### src/rtl/alu_pkg.sv
// Shared definitions for the multi-cycle saturating ALU units (add and subtract).
// Holds default widths, the two-state FSM encoding, saturation limits and the flag bundle.
package alu_pkg;

  localparam int ALU_WIDTH = 16;
  localparam int ALU_DIGIT = 4;

  typedef enum logic {
    IDLE = 1'b0,
    RUN  = 1'b1
  } state_t;

  localparam logic [ALU_WIDTH-1:0] SAT_POS = 16'h7FFF;
  localparam logic [ALU_WIDTH-1:0] SAT_NEG = 16'h8000;

  typedef struct packed {
    logic zr;
    logic neg;
    logic ov;
  } alu_flags_t;

endpackage

### src/rtl/sat_add_digit.sv
// DIGIT-bit combinational ripple adder slice; the top reuses one instance for every step.
module sat_add_digit #(
  parameter int DIGIT = 4
) (
  input  logic [DIGIT-1:0] i_a,
  input  logic [DIGIT-1:0] i_b,
  input  logic             i_cin,
  output logic [DIGIT-1:0] o_s,
  output logic             o_cout
);

  assign {o_cout, o_s} = {1'b0, i_a} + {1'b0, i_b} + {{DIGIT{1'b0}}, i_cin};

endmodule

### src/rtl/sat_add_seq.sv
// Multi-cycle saturating two's-complement adder: DIGIT bits per cycle through a registered carry,
// with zr/neg/ov flags registered together with the result on the done edge.
module sat_add_seq
  import alu_pkg::*;
#(
  parameter int WIDTH = ALU_WIDTH,
  parameter int DIGIT = ALU_DIGIT
) (
  input  logic             clk,
  input  logic             rst_n,
  input  logic             start,
  input  logic [WIDTH-1:0] in1,
  input  logic [WIDTH-1:0] in2,
  output logic             busy,
  output logic             done,
  output logic [WIDTH-1:0] out,
  output logic             zr,
  output logic             neg,
  output logic             ov,
  output state_t           dbg_state
);

  // Handshake: start is sampled only in IDLE (busy==0); done is a one-cycle pulse and out/flags
  // stay valid from that cycle until the next done. There is no backpressure on the result.

  localparam int STEPS  = WIDTH / DIGIT;
  localparam int STEP_W = (STEPS > 1) ? $clog2(STEPS) : 1;
  localparam logic [STEP_W-1:0] LAST_STEP = STEP_W'(STEPS - 1);
  localparam logic [WIDTH-1:0]  W_SAT_POS = {1'b0, {(WIDTH-1){1'b1}}};
  localparam logic [WIDTH-1:0]  W_SAT_NEG = {1'b1, {(WIDTH-1){1'b0}}};

  state_t            r_state;
  state_t            w_state_nxt;
  logic [STEP_W-1:0] r_step;
  logic              r_carry;
  logic [WIDTH-1:0]  r_a;
  logic [WIDTH-1:0]  r_b;
  logic [WIDTH-1:0]  r_part;
  logic [WIDTH-1:0]  r_out;
  alu_flags_t        r_flags;
  logic              r_done;

  logic [DIGIT-1:0]  w_dig_a;
  logic [DIGIT-1:0]  w_dig_b;
  logic [DIGIT-1:0]  w_dig_s;
  logic              w_dig_cout;
  logic              w_last;
  logic [WIDTH-1:0]  w_sum;
  logic [WIDTH-1:0]  w_res;
  alu_flags_t        w_res_flags;

  assign w_dig_a = r_a[r_step*DIGIT +: DIGIT];
  assign w_dig_b = r_b[r_step*DIGIT +: DIGIT];
  assign w_last  = (r_step == LAST_STEP);

  sat_add_digit #(
    .DIGIT (DIGIT)
  ) u_digit (
    .i_a    (w_dig_a),
    .i_b    (w_dig_b),
    .i_cin  (r_carry),
    .o_s    (w_dig_s),
    .o_cout (w_dig_cout)
  );

  always_ff @(posedge clk or negedge rst_n) begin
    if (!rst_n) begin
      r_state <= IDLE;
    end else begin
      r_state <= w_state_nxt;
    end
  end

  always_comb begin
    w_state_nxt = r_state;
    case (r_state)
      IDLE:    if (start) w_state_nxt = RUN;
      RUN:     if (w_last) w_state_nxt = IDLE;
      default: w_state_nxt = IDLE;
    endcase
  end

  // Full sum as it will stand after this step; only meaningful on the last step, where the
  // MSB digit's carry-out is simply dropped.
  always_comb begin
    w_sum = r_part;
    w_sum[r_step*DIGIT +: DIGIT] = w_dig_s;
    w_res       = w_sum;
    w_res_flags = '{zr: ~|w_sum, neg: w_sum[WIDTH-1], ov: 1'b0};
    if (!r_a[WIDTH-1] && !r_b[WIDTH-1] && w_sum[WIDTH-1]) begin
      w_res       = W_SAT_POS;
      w_res_flags = '{zr: 1'b0, neg: 1'b0, ov: 1'b1};
    end else if (r_a[WIDTH-1] && r_b[WIDTH-1] && !w_sum[WIDTH-1]) begin
      w_res       = W_SAT_NEG;
      w_res_flags = '{zr: 1'b0, neg: 1'b1, ov: 1'b1};
    end
  end

  always_ff @(posedge clk or negedge rst_n) begin
    if (!rst_n) begin
      r_step  <= '0;
      r_carry <= 1'b0;
      r_a     <= '0;
      r_b     <= '0;
      r_part  <= '0;
      r_out   <= '0;
      r_flags <= '0;
      r_done  <= 1'b0;
    end else begin
      r_done <= 1'b0;
      case (r_state)
        IDLE: begin
          if (start) begin
            r_a     <= in1;
            r_b     <= in2;
            r_carry <= 1'b0;
            r_step  <= '0;
          end
        end
        RUN: begin
          r_part  <= w_sum;
          r_carry <= w_dig_cout;
          r_step  <= r_step + 1'b1;
          if (w_last) begin
            r_out   <= w_res;
            r_flags <= w_res_flags;
            r_done  <= 1'b1;
          end
        end
        default: ;
      endcase
    end
  end

  assign busy      = (r_state == RUN);
  assign done      = r_done;
  assign out       = r_out;
  assign zr        = r_flags.zr;
  assign neg       = r_flags.neg;
  assign ov        = r_flags.ov;
  assign dbg_state = r_state;

endmodule
### config.mk
export PLATFORM = asap7
export DESIGN_NAME = sat_add_seq
export DESIGN_NICKNAME = d
export VERILOG_FILES = /design/src/rtl/alu_pkg.sv /design/src/rtl/sat_add_digit.sv /design/src/rtl/sat_add_seq.sv
export SDC_FILE = /design/constraint.sdc
export NUM_CORES = 1
export LEC_CHECK = 0
export BUFFER_PORTS_ARGS = -buffer_cell BUFx3_ASAP7_75t_R
export CELL_PAD_IN_SITES_DETAIL_PLACEMENT = 0
export CELL_PAD_IN_SITES_GLOBAL_PLACEMENT = 1
export CORE_MARGIN = 1.5
export CORE_UTILIZATION = 43
export CORNER = BC
export CTS_CLUSTER_SIZE = 28
export DETAILED_ROUTE_END_ITERATION = 12
export GPL_ROUTABILITY_DRIVEN = 1
export PLACE_DENSITY = 0.83
export RECOVER_POWER = 100
export SETUP_SLACK_MARGIN = 20.0
export SYNTH_ARGS = -nofsm -noshare
export SYNTH_HDL_FRONTEND = slang
export SYNTH_SLANG_ARGS = --single-unit
### constraint.sdc
# times in ps, capacitances in fF
create_clock -name clk -period 420 [get_ports clk]
set_clock_uncertainty 10 [all_clocks]
set_input_delay 21 -clock clk [delete_from_list [all_inputs] [get_ports clk]]
set_output_delay 21 -clock clk [all_outputs]
set_load 2 [all_outputs]
==> results_dict.tcl, run 1 <==
set metrics [dict create \
    finalNetCount 664 \
    drv_slew 0 \
    power.total_mw 2.09 \
    cts_buffers 9 \
    cp_max_fo 22 \
    wirelength_um 1280 \
    post_cts_resized 0 \
    post_dp_cell_area_um2 69.2 \
    max_freq_ghz 2.56 \
    finalHoldViolCount 0 \
    synthAdderAreaFrac 0.00882 \
    synthCells 417 \
    route.detailed.drc 0 \
    dp_cells 603 \
    min_period_over_period 0.929 \
    rsz0062_at_grt "no" \
    clock_path_buffers 2 \
    synth_compound_area_frac 0.289 \
    yosys.area_share.simple 0.182 \
    cp_cell_sequence "INVx2, AO211x2, NAND2x1, FAx1, BUFx2, AND3x1, AO21x1, AND5x1, AND2x2, AND5x1, AO31x2" \
    die_h_um 14.9 \
    gp_congestion 0.527 \
    path_clk_slew_ps 19 \
    layoutNonFillerInstCount 718 \
    synth_comb_area_leader "compound AO/OA/AOI/OAI gates" \
    row_count 43 \
    cp_common_cell "AND5x1" \
    dr_total_vias 4615 \
    slowest_stage "DFFASRHQNx1" \
    setup_violations 0 \
    drive_gt1_frac 0.403 \
    clkLatencyLatePin_ps 48 \
    core-area_um2 138 \
    cts_setup_buffers 0 \
    overflow 0 \
    cts.sinks 71 \
    ys_async_sr_fraction 1.00 \
    die_x_um 14.9 \
    final_area_um2 77.8 \
    ys_seq_area_frac 0.440 \
    startpoint_type "flop" \
    arrival_ps 414 \
    power_density_nw_per_um2 26800 \
    vias_per_cell 6.43 \
    cp_slowest_stage_delay_ps 75 \
    critPathTopFamily "simple AND/OR/NAND/NOR gates" \
    peakVddDrop_uv 6560 \
    htreeDepth 3 \
    syn_area_um2 61.1 \
    crit_path_end_kind "flop" \
    root_buffer "BUFx4" \
    p_leak_nw 37.8 \
    worst-path-buf-inv 2 \
    drt-initial-drc-count 149 \
    path_class "flop to flop" \
    final_cell_mix "BUFx2 (127), DFFASRHQNx1 (71), TIEHIx1 (71)" \
    cts_tree "done" \
    ys_ff_latch 71 \
    fin_crit_ps 390 \
    holdBufCountCts 99 \
    diodes 0 \
    outcome "completed" \
    grt_pass1_vias 4311 \
    dp_hpwl_um 876 \
    layout_commonest_cell "BUFx2" \
    hp-class "input pin to flop" \
    worst_pin_slew_ps 247 \
    synth_xor_area_frac 0 \
    dieArea_um2 223 \
    synth-main-ff-cell "DFFASRHQNx1" \
    grt_max_degree 72 \
    wl_per_cell_um 1.78 \
    ios 57 \
    syn_avg_cell_area_um2 0.147 \
    first_pass_iters 3 \
    synth.distinct_cells 37 \
    ys_warn_count 1 \
    drtAntennaViolNets 0 \
    grt_pass1_wl_um 2100 \
    initial_utilization 0.443 \
    grt_usage 0.0716 \
    drv_cap 0 \
    critPathRequiredTime_ps 444 \
    port_buffers 56 \
    relSlewSlack 0.227 \
    syn2layout_area_growth_pct 27.3 \
]
final timing paths:
path                                   startpoint                     end  slack [ps]  depth (start not counted)
max in group asynchronous                   rst_n  r_part[11]$_DFFE_PN0P_         324                          2
max reg2reg                 r_step[1]$_DFFE_PN0P_          zr$_DFFE_PN0P_          30                         11
min in group asynchronous                   rst_n      out[5]$_DFFE_PN0P_          18                          2
min                                        in2[8]      r_b[8]$_DFFE_PN0P_           8                          5
min reg2reg                r_part[10]$_DFFE_PN0P_  r_part[10]$_DFFE_PN0P_          28                          1
max                         r_step[1]$_DFFE_PN0P_          zr$_DFFE_PN0P_          30                         11
cell usage after synthesis, types with 2 or more instances:
master,n,area (µm²)
DFFASRHQNx1,71,26.9
AO21x1,56,4.90
INVx1,35,1.53
AND2x2,28,2.45
AND3x1,26,2.27
BUFx2,24,1.75
NOR2x1,24,2.10
NAND2x1,22,1.92
AOI22x1,18,2.62
OA211x2,12,1.40
AO221x1,11,1.60
OAI21x1,11,1.28
OR2x2,11,0.962
AOI21x1,10,1.17
AO211x2,8,1.87
OA21x2,8,0.816
BUFx6f,6,0.875
OR3x1,5,0.437
AND4x1,3,0.306
AO31x2,3,0.700
BUFx3,3,0.262
OR4x1,3,0.306
AND5x1,2,0.233
AO32x1,2,0.233
AOI211x1,2,0.350
FAx1,2,0.408
layout make-up:
cell class,instances,area (µm²)
Multi-Input combinational cell,274,29.4
Tap cell,86,2.51
Clock inverter,4,0.321
Clock buffer,12,1.50
Inverter,37,1.69
Timing Repair Buffer,163,12.4
Fill cell,739,60.1
Tie cell,71,3.11
Sequential cell,71,26.9
cells by family (layout without fill, tap and decap cells):
logic type	Yosys count	count (layout)
AOI/OAI and AO/OA	146	146
and+or+nand+nor	125	125
DFF	71	71
buffers and inverters	71	216
adders and majority gates	3	3
other	1	71
worst min-delay path: cells and delay by family:
kind	cells	cell delay (ps)
buffers and inverters	4	46
AOI/OAI and AO/OA	1	14
sequential cells by signal, summed over array words and instances, names as in the netlist:
signal and cells:
r_step 2, r_part 16, r_a 16, r_b 16
r_carry 1, ov 1, done 1, zr 1
out 16, busy 1
metrics by stage:
stage | setup slack [ps] | setup TNS (ps) | hold slack (ps) | utilization
6_report | 29.6 | 0 | 8.22 | 0.564
3_5_place_dp | 38.0 | 0 | 25.0 | 0.502
3_3_place_gp | 42.3 | 0 | 24.8 | 0.502
2_1_floorplan | -14.5 | -14.5 | -5.90 | -
5_1_grt | 18.0 | 0 | 5.79 | 0.564
4_1_cts | 33.4 | 0 | 3.97 | 0.567
layer usage:
metal / share of wire / wire, µm / global-route usage
M4: 0.076 / 97 / 0.0222
M6: 0 / 0 / 0
M5: 0.029 / 37 / 0.0246
M2: 0.39 / 501 / 0.158
M7: 0 / 0 / 0
M3: 0.50 / 641 / 0.144
where the power goes:
group          total [mW]  switching, mW  internal [mW]
clock               0.190         0.0961         0.0938
combinational        1.34          0.699          0.645
sequential          0.554          0.110          0.445
total                2.09          0.905           1.18
Power figures use the tool's default switching activity.
==> run 2: changes to the inputs <==
- RECOVER_POWER: 100 -> 25
==> run 2 against run 1 <==
Flip-flop and latch count unchanged; sequential share of layout area down 0.18 points; cell area up 0.52%; routed wire length unchanged; critical path depth unchanged; maximum frequency up 0.70%; combinational power about the same; clock power about the same; first-iteration DRC count up 2.0%; largest cell class unchanged; highest routed layer unchanged.
==> results_dict.tcl, run 2 (same netlist as run 1, synthesis figures left out) <==
set metrics [dict create \
    path_clk_slew_ps 19 \
    whs_path_depth 5 \
    wl_m4_um 103 \
    outcome "completed" \
    vias_per_cell 6.43 \
    r2r-end "zr$_DFFE_PN0P_" \
    rr_startpoint "r_step[1]$_DFFE_PN0P_" \
    die_h_um 14.9 \
    syn2layout_area_growth_pct 28.0 \
    worst_pin_slew_ps 249 \
    clock_path_buffers 2 \
    power.total_mw 2.12 \
    setup_tns_ps 0 \
    rsz0062_at_grt "no" \
    p_sw_uw 909 \
    p_leak_nw 38.6 \
    dieArea_um2 223 \
    root_buffer "BUFx4" \
    cts_buffers 9 \
    utilization 0.567 \
    setup_violations 0 \
    diodes 0 \
    route.detailed.drc 0 \
    core-area_um2 138 \
    critPathRequiredTime_ps 444 \
    fin_ws_ps 32.3 \
    hp-start "in1[6]" \
    peakVddDrop_uv 6640 \
    die_x_um 14.9 \
    hp-class "input pin to flop" \
    finalHoldViolCount 0 \
    power_density_nw_per_um2 27100 \
    port_buffers 56 \
    gp_congestion 0.527 \
    dr_total_vias 4614 \
    clkLatencyLatePin_ps 49 \
    hold_end "r_a[6]$_DFFE_PN0P_" \
    row_count 43 \
    comb_power_share 0.649 \
    dp_cells 603 \
    final_area_um2 78.3 \
    cp_max_fo 22 \
    r2r_setup_slack_ps 32 \
    drt-initial-drc-count 152 \
    switching_share 0.429 \
    max_freq_ghz 2.58 \
    path_class "flop to flop" \
    clkPwrFrac 0.090 \
    intPower_mw 1.21 \
    final_cell_mix "BUFx2 (100), DFFASRHQNx1 (71), TIEHIx1 (71)" \
    relSlewSlack 0.223 \
    initial_utilization 0.443 \
    crit_path_end_kind "flop" \
    drtAntennaViolNets 0 \
    drv_cap 0 \
    layout_commonest_cell "BUFx2" \
    wl_m3_um 639 \
    drive_gt1_frac 0.405 \
    layoutNonFillerInstCount 718 \
    fin_crit_ps 388 \
    ios 57 \
    rr_worst_depth 11 \
    grt_max_degree 72 \
    wl_m2_um 497 \
    holdWs_ps 8.19 \
    startpoint_type "flop" \
    finalNetCount 664 \
    first_pass_iters 3 \
    pre_cts_slack_ps 38.0 \
    wl_per_cell_um 1.78 \
    grt_pass1_vias 4311 \
    drv_slew 0 \
    cts_tree "done" \
    post_dp_cell_area_um2 69.2 \
    grt_pass1_wl_um 2100 \
    htreeDepth 3 \
    arrival_ps 412 \
    overflow 0 \
    grt_usage 0.0716 \
    wirelength_um 1280 \
    cts.sinks 71 \
    seqPwrFrac 0.262 \
    dp_hpwl_um 876 \
    min_period_over_period 0.923 \
]
-- run 2: routing by layer --
| metal | vias to the layer above | global-route usage | share of wire |
|---|---|---|---|
| M7 | - | 0 | 0 |
| M6 | 0 | 0 | 0 |
| M5 | 0 | 0.0246 | 0.028 |
| M4 | 29 | 0.0222 | 0.081 |
| M3 | 225 | 0.144 | 0.50 |
| M2 | 2560 | 0.158 | 0.39 |
| M1 | 1800 | - | - |
-- run 2: layout make-up --
class / count / area, µm²
clock buffer: 12 / 1.50
clock inverter: 4 / 0.321
fill: 732 / 59.7
inverter: 37 / 1.69
multi-input combinational: 274 / 29.4
sequential: 71 / 26.9
tap: 86 / 2.51
tie: 71 / 3.11
timing repair buffer: 163 / 12.8
-- run 2: how the worst max path moves through the flow --
stage | startpoint | endpoint | slack [ps] | depth (start not counted)
2_1_floorplan | r_step[1]$_DFFE_PN0P_ | zr$_DFFE_PN0P_ | -15 | 15
3_3_place_gp | r_step[1]$_DFFE_PN0P_ | zr$_DFFE_PN0P_ | 42 | 11
3_5_place_dp | r_step[1]$_DFFE_PN0P_ | zr$_DFFE_PN0P_ | 38 | 11
4_1_cts | r_step[1]$_DFFE_PN0P_ | zr$_DFFE_PN0P_ | 33 | 11
5_1_grt | r_step[1]$_DFFE_PN0P_ | zr$_DFFE_PN0P_ | 21 | 11
6_report | r_step[1]$_DFFE_PN0P_ | zr$_DFFE_PN0P_ | 32 | 11
-- run 2: power groups by stage --
stage               combinational [mW]  sequential (mW)  clock, mW
floorplan                         1.21            0.538          0
global placement                  1.29            0.559          0
detailed placement                1.30            0.561          0
CTS                               1.37            0.554      0.191
global route                      1.44            0.563      0.199
finish                            1.37            0.554      0.190
-- run 2: worst max-delay path, stage by stage (launching register included) --
cell,delay (ps)
DFFASRHQNx1,75
INVx2,48
AO211x2,31
NAND2x1,15
FAx1,55
BUFx3,22
AND3x1,19
AO21x1,11
AND5x1,25
AND2x2,15
AND5x1,27
AO31x2,16
-- run 2: timing repair --
action                    in CTS  in global routing
hold buffers                  99                  0
resized for setup              0                  0
hold endpoints to repair      92                  0
setup buffers                  0                  0
==> run 3: changes to the inputs <==
- ABC_AREA: not set -> 1
- PLACE_DENSITY: 0.83 -> 0.84
==> run 3 against run 2 <==
Cell count fell by 0.42%; register-to-register slack improved by 4 ps; sequential share of layout area rose by 1.3 points; synthesized area fell by 5.6%; flip-flop and latch count did not move; via count fell by 8.3%; non-clock buffer count rose by 1; total power fell by 7.0%; largest cell class is now flip-flops and latches.
==> results_dict.tcl, run 3 <==
set metrics [dict create \
    pre_cts_slack_ps 44.9 \
    drv_slew 0 \
    diodes 0 \
    arrival_ps 406 \
    netlist_top_cells_count "NOR2x1 (91), DFFASRHQNx1 (71), AO21x1 (61)" \
    grt_usage 0.0693 \
    cts_tree "done" \
    final_cell_mix "BUFx2 (103), NOR2x1 (91), DFFASRHQNx1 (71), TIEHIx1 (71), BUFx3 (63)" \
    cp_slowest_stage_delay_ps 66 \
    cp_max_fo 8 \
    ys_seq_area_frac 0.466 \
    clkLatencyLatePin_ps 47 \
    core-area_um2 131 \
    min_period_over_period 0.913 \
    root_buffer "BUFx4" \
    drtAntennaViolNets 0 \
    p_leak_nw 35.3 \
    synth_top_area_frac 0.466 \
    rr_startpoint "r_step[1]$_DFFE_PN0P_" \
    dr_total_vias 4232 \
    post_cts_resized 0 \
    die_x_um 14.6 \
    ys_warn_count 1 \
    finalHoldViolCount 0 \
    clock_path_buffers 2 \
    cts.sinks 71 \
    startpoint_type "flop" \
    setup_tns_ps 0 \
    hp-class "input pin to flop" \
    cp_cell_sequence "AND2x2, INVx1, OAI22x1, AO221x1, FAx1, INVx1, FAx1, AND3x1, AO21x1, AND3x1, NAND3x1, NOR2x1, NAND3x1, OAI21x1" \
    row_count 42 \
    die_h_um 14.6 \
    synth_area_leaders "DFFASRHQNx1 (47%), NOR2x1 (14%), AO21x1 (9.2%), OAI21x1 (5.1%), AOI21x1 (4.9%)" \
    outcome "completed" \
    grt_pass1_vias 4140 \
    drt-initial-drc-count 91 \
    ys_async_sr_fraction 1.00 \
    slowest_stage "DFFASRHQNx1" \
    setup_violations 0 \
    hold_end "busy$_DFF_PN0_" \
    finalNetCount 663 \
    syn_area_um2 57.7 \
    ys_ff_latch 71 \
    critPathRequiredTime_ps 442 \
    path_clk_slew_ps 17 \
    hp-start "start" \
    vias_per_cell 5.92 \
    overflow 0 \
    syn2layout_area_growth_pct 30.6 \
    r2r_setup_slack_ps 36 \
    port_buffers 56 \
    grt_max_degree 72 \
    drive_gt1_frac 0.345 \
    synth-main-ff-cell "DFFASRHQNx1" \
    route.detailed.drc 0 \
    initial_utilization 0.440 \
    dieArea_um2 213 \
    fin_crit_ps 384 \
    gp_congestion 0.572 \
    crit_path_end_kind "flop" \
    power_density_nw_per_um2 26100 \
    fill_cells 685 \
    path_class "flop to flop" \
    rsz0062_at_grt "no" \
    fin_ws_ps 36.4 \
    holdWs_ps 10.2 \
    grt_pass1_wl_um 1910 \
    synth_top_area_cell "DFFASRHQNx1" \
    ios 57 \
    layout_commonest_cell "BUFx2" \
    wl_per_cell_um 1.59 \
    worst-path-buf-inv 2 \
    synth.distinct_cells 33 \
    first_pass_iters 4 \
    whs_path_depth 5 \
    max_freq_ghz 2.61 \
    rr_worst_depth 14 \
    syn_avg_cell_area_um2 0.142 \
    relSlewSlack 0.215 \
    cts_buffers 9 \
    drv_cap 0 \
    dp_hpwl_um 774 \
    synthCells 405 \
    critPathTopFamily "simple AND/OR/NAND/NOR gates" \
    peakVddDrop_uv 6420 \
    r2r-end "zr$_DFFE_PN0P_" \
    worst_pin_slew_ps 251 \
    synth.most_common_cell "NOR2x1" \
    htreeDepth 3 \
    wirelength_um 1130 \
]
run 3: cell count changes after synthesis, sizes merged, moves of 10 or more:
cell   delta
AOI21    +14
NOR2     +72
BUF      -10
AND2     -16
OA211    -12
OAI21    +14
NAND2    -12
AND3     -22
INV      +10
AOI22    -17
run 3: worst min-delay path, cell delays in order:
cell and delay (ps):
BUFx2 11, BUFx3 12, BUFx2 13, NOR2x1 12, NOR2x1 10
run 3: kinds of logic (layout without fill, tap and decap cells):
group | Yosys count | in the layout | synth area share
buffers and inverters | 71 | 227 | 0.0816
XOR/XNOR | 4 | 4 | 0.0114
adder cells (fa/ha/maj) | 2 | 2 | 0.00707
flip-flops | 71 | 71 | 0.466
AO/OA/AOI/OAI | 127 | 127 | 0.227
AND/OR/NAND/NOR | 129 | 129 | 0.205
other | 1 | 71 | 0.000758
run 3: how the worst max path moves through the flow:
stage,slack [ps],start,depth (start not counted),endpoint
after floorplan,58,r_step[1]$_DFFE_PN0P_,15,zr$_DFFE_PN0P_
after detailed placement,45,r_step[1]$_DFFE_PN0P_,14,zr$_DFFE_PN0P_
after global placement,53,r_step[1]$_DFFE_PN0P_,14,zr$_DFFE_PN0P_
after CTS,42,r_step[1]$_DFFE_PN0P_,14,zr$_DFFE_PN0P_
final,36,r_step[1]$_DFFE_PN0P_,14,zr$_DFFE_PN0P_
after global routing,22,r_step[1]$_DFFE_PN0P_,14,zr$_DFFE_PN0P_
run 3: final cells by class:
cell class,instances,area (µm²),share of cell area
tap,84,2.45,0.0325
multi-input combinational,262,26.0,0.346
sequential,71,26.9,0.357
clock inverter,2,0.146,0.00193
inverter,47,2.17,0.0288
clock buffer,14,1.65,0.0219
timing repair buffer,164,12.9,0.171
tie,71,3.11,0.0412
run 3: repair_timing:
action | CTS | global route
setup buffers | 0 | 0
hold buffers | 99 | 1
endpoints found under the hold margin | 88 | 2
run 3: metrics by stage:
step	cell area, µm²	total power [mW]	util	cells
3_3_place_gp	66.3	1.70	0.506	599
2_1_floorplan	60.8	1.57	-	475
6_report	75.3	1.97	0.575	715
5_1_grt	75.3	2.05	0.575	715
4_1_cts	75.3	1.97	0.575	714
3_5_place_dp	66.3	1.71	0.506	599
run 3: per-layer routing:
metal,global-route usage,routed length (µm)
M2,0.153,438
M5,0.0236,34
M6,0,0
M3,0.142,575
M7,0,0
M4,0.0199,85
run 3: report_power, final:
group	total (mW)	leakage [nW]	switching, mW	internal [mW]
clock network	0.185	1.40	0.0884	0.0967
logic	1.25	25.7	0.691	0.555
registers	0.538	8.25	0.0960	0.442
total	1.97	35.3	0.876	1.09
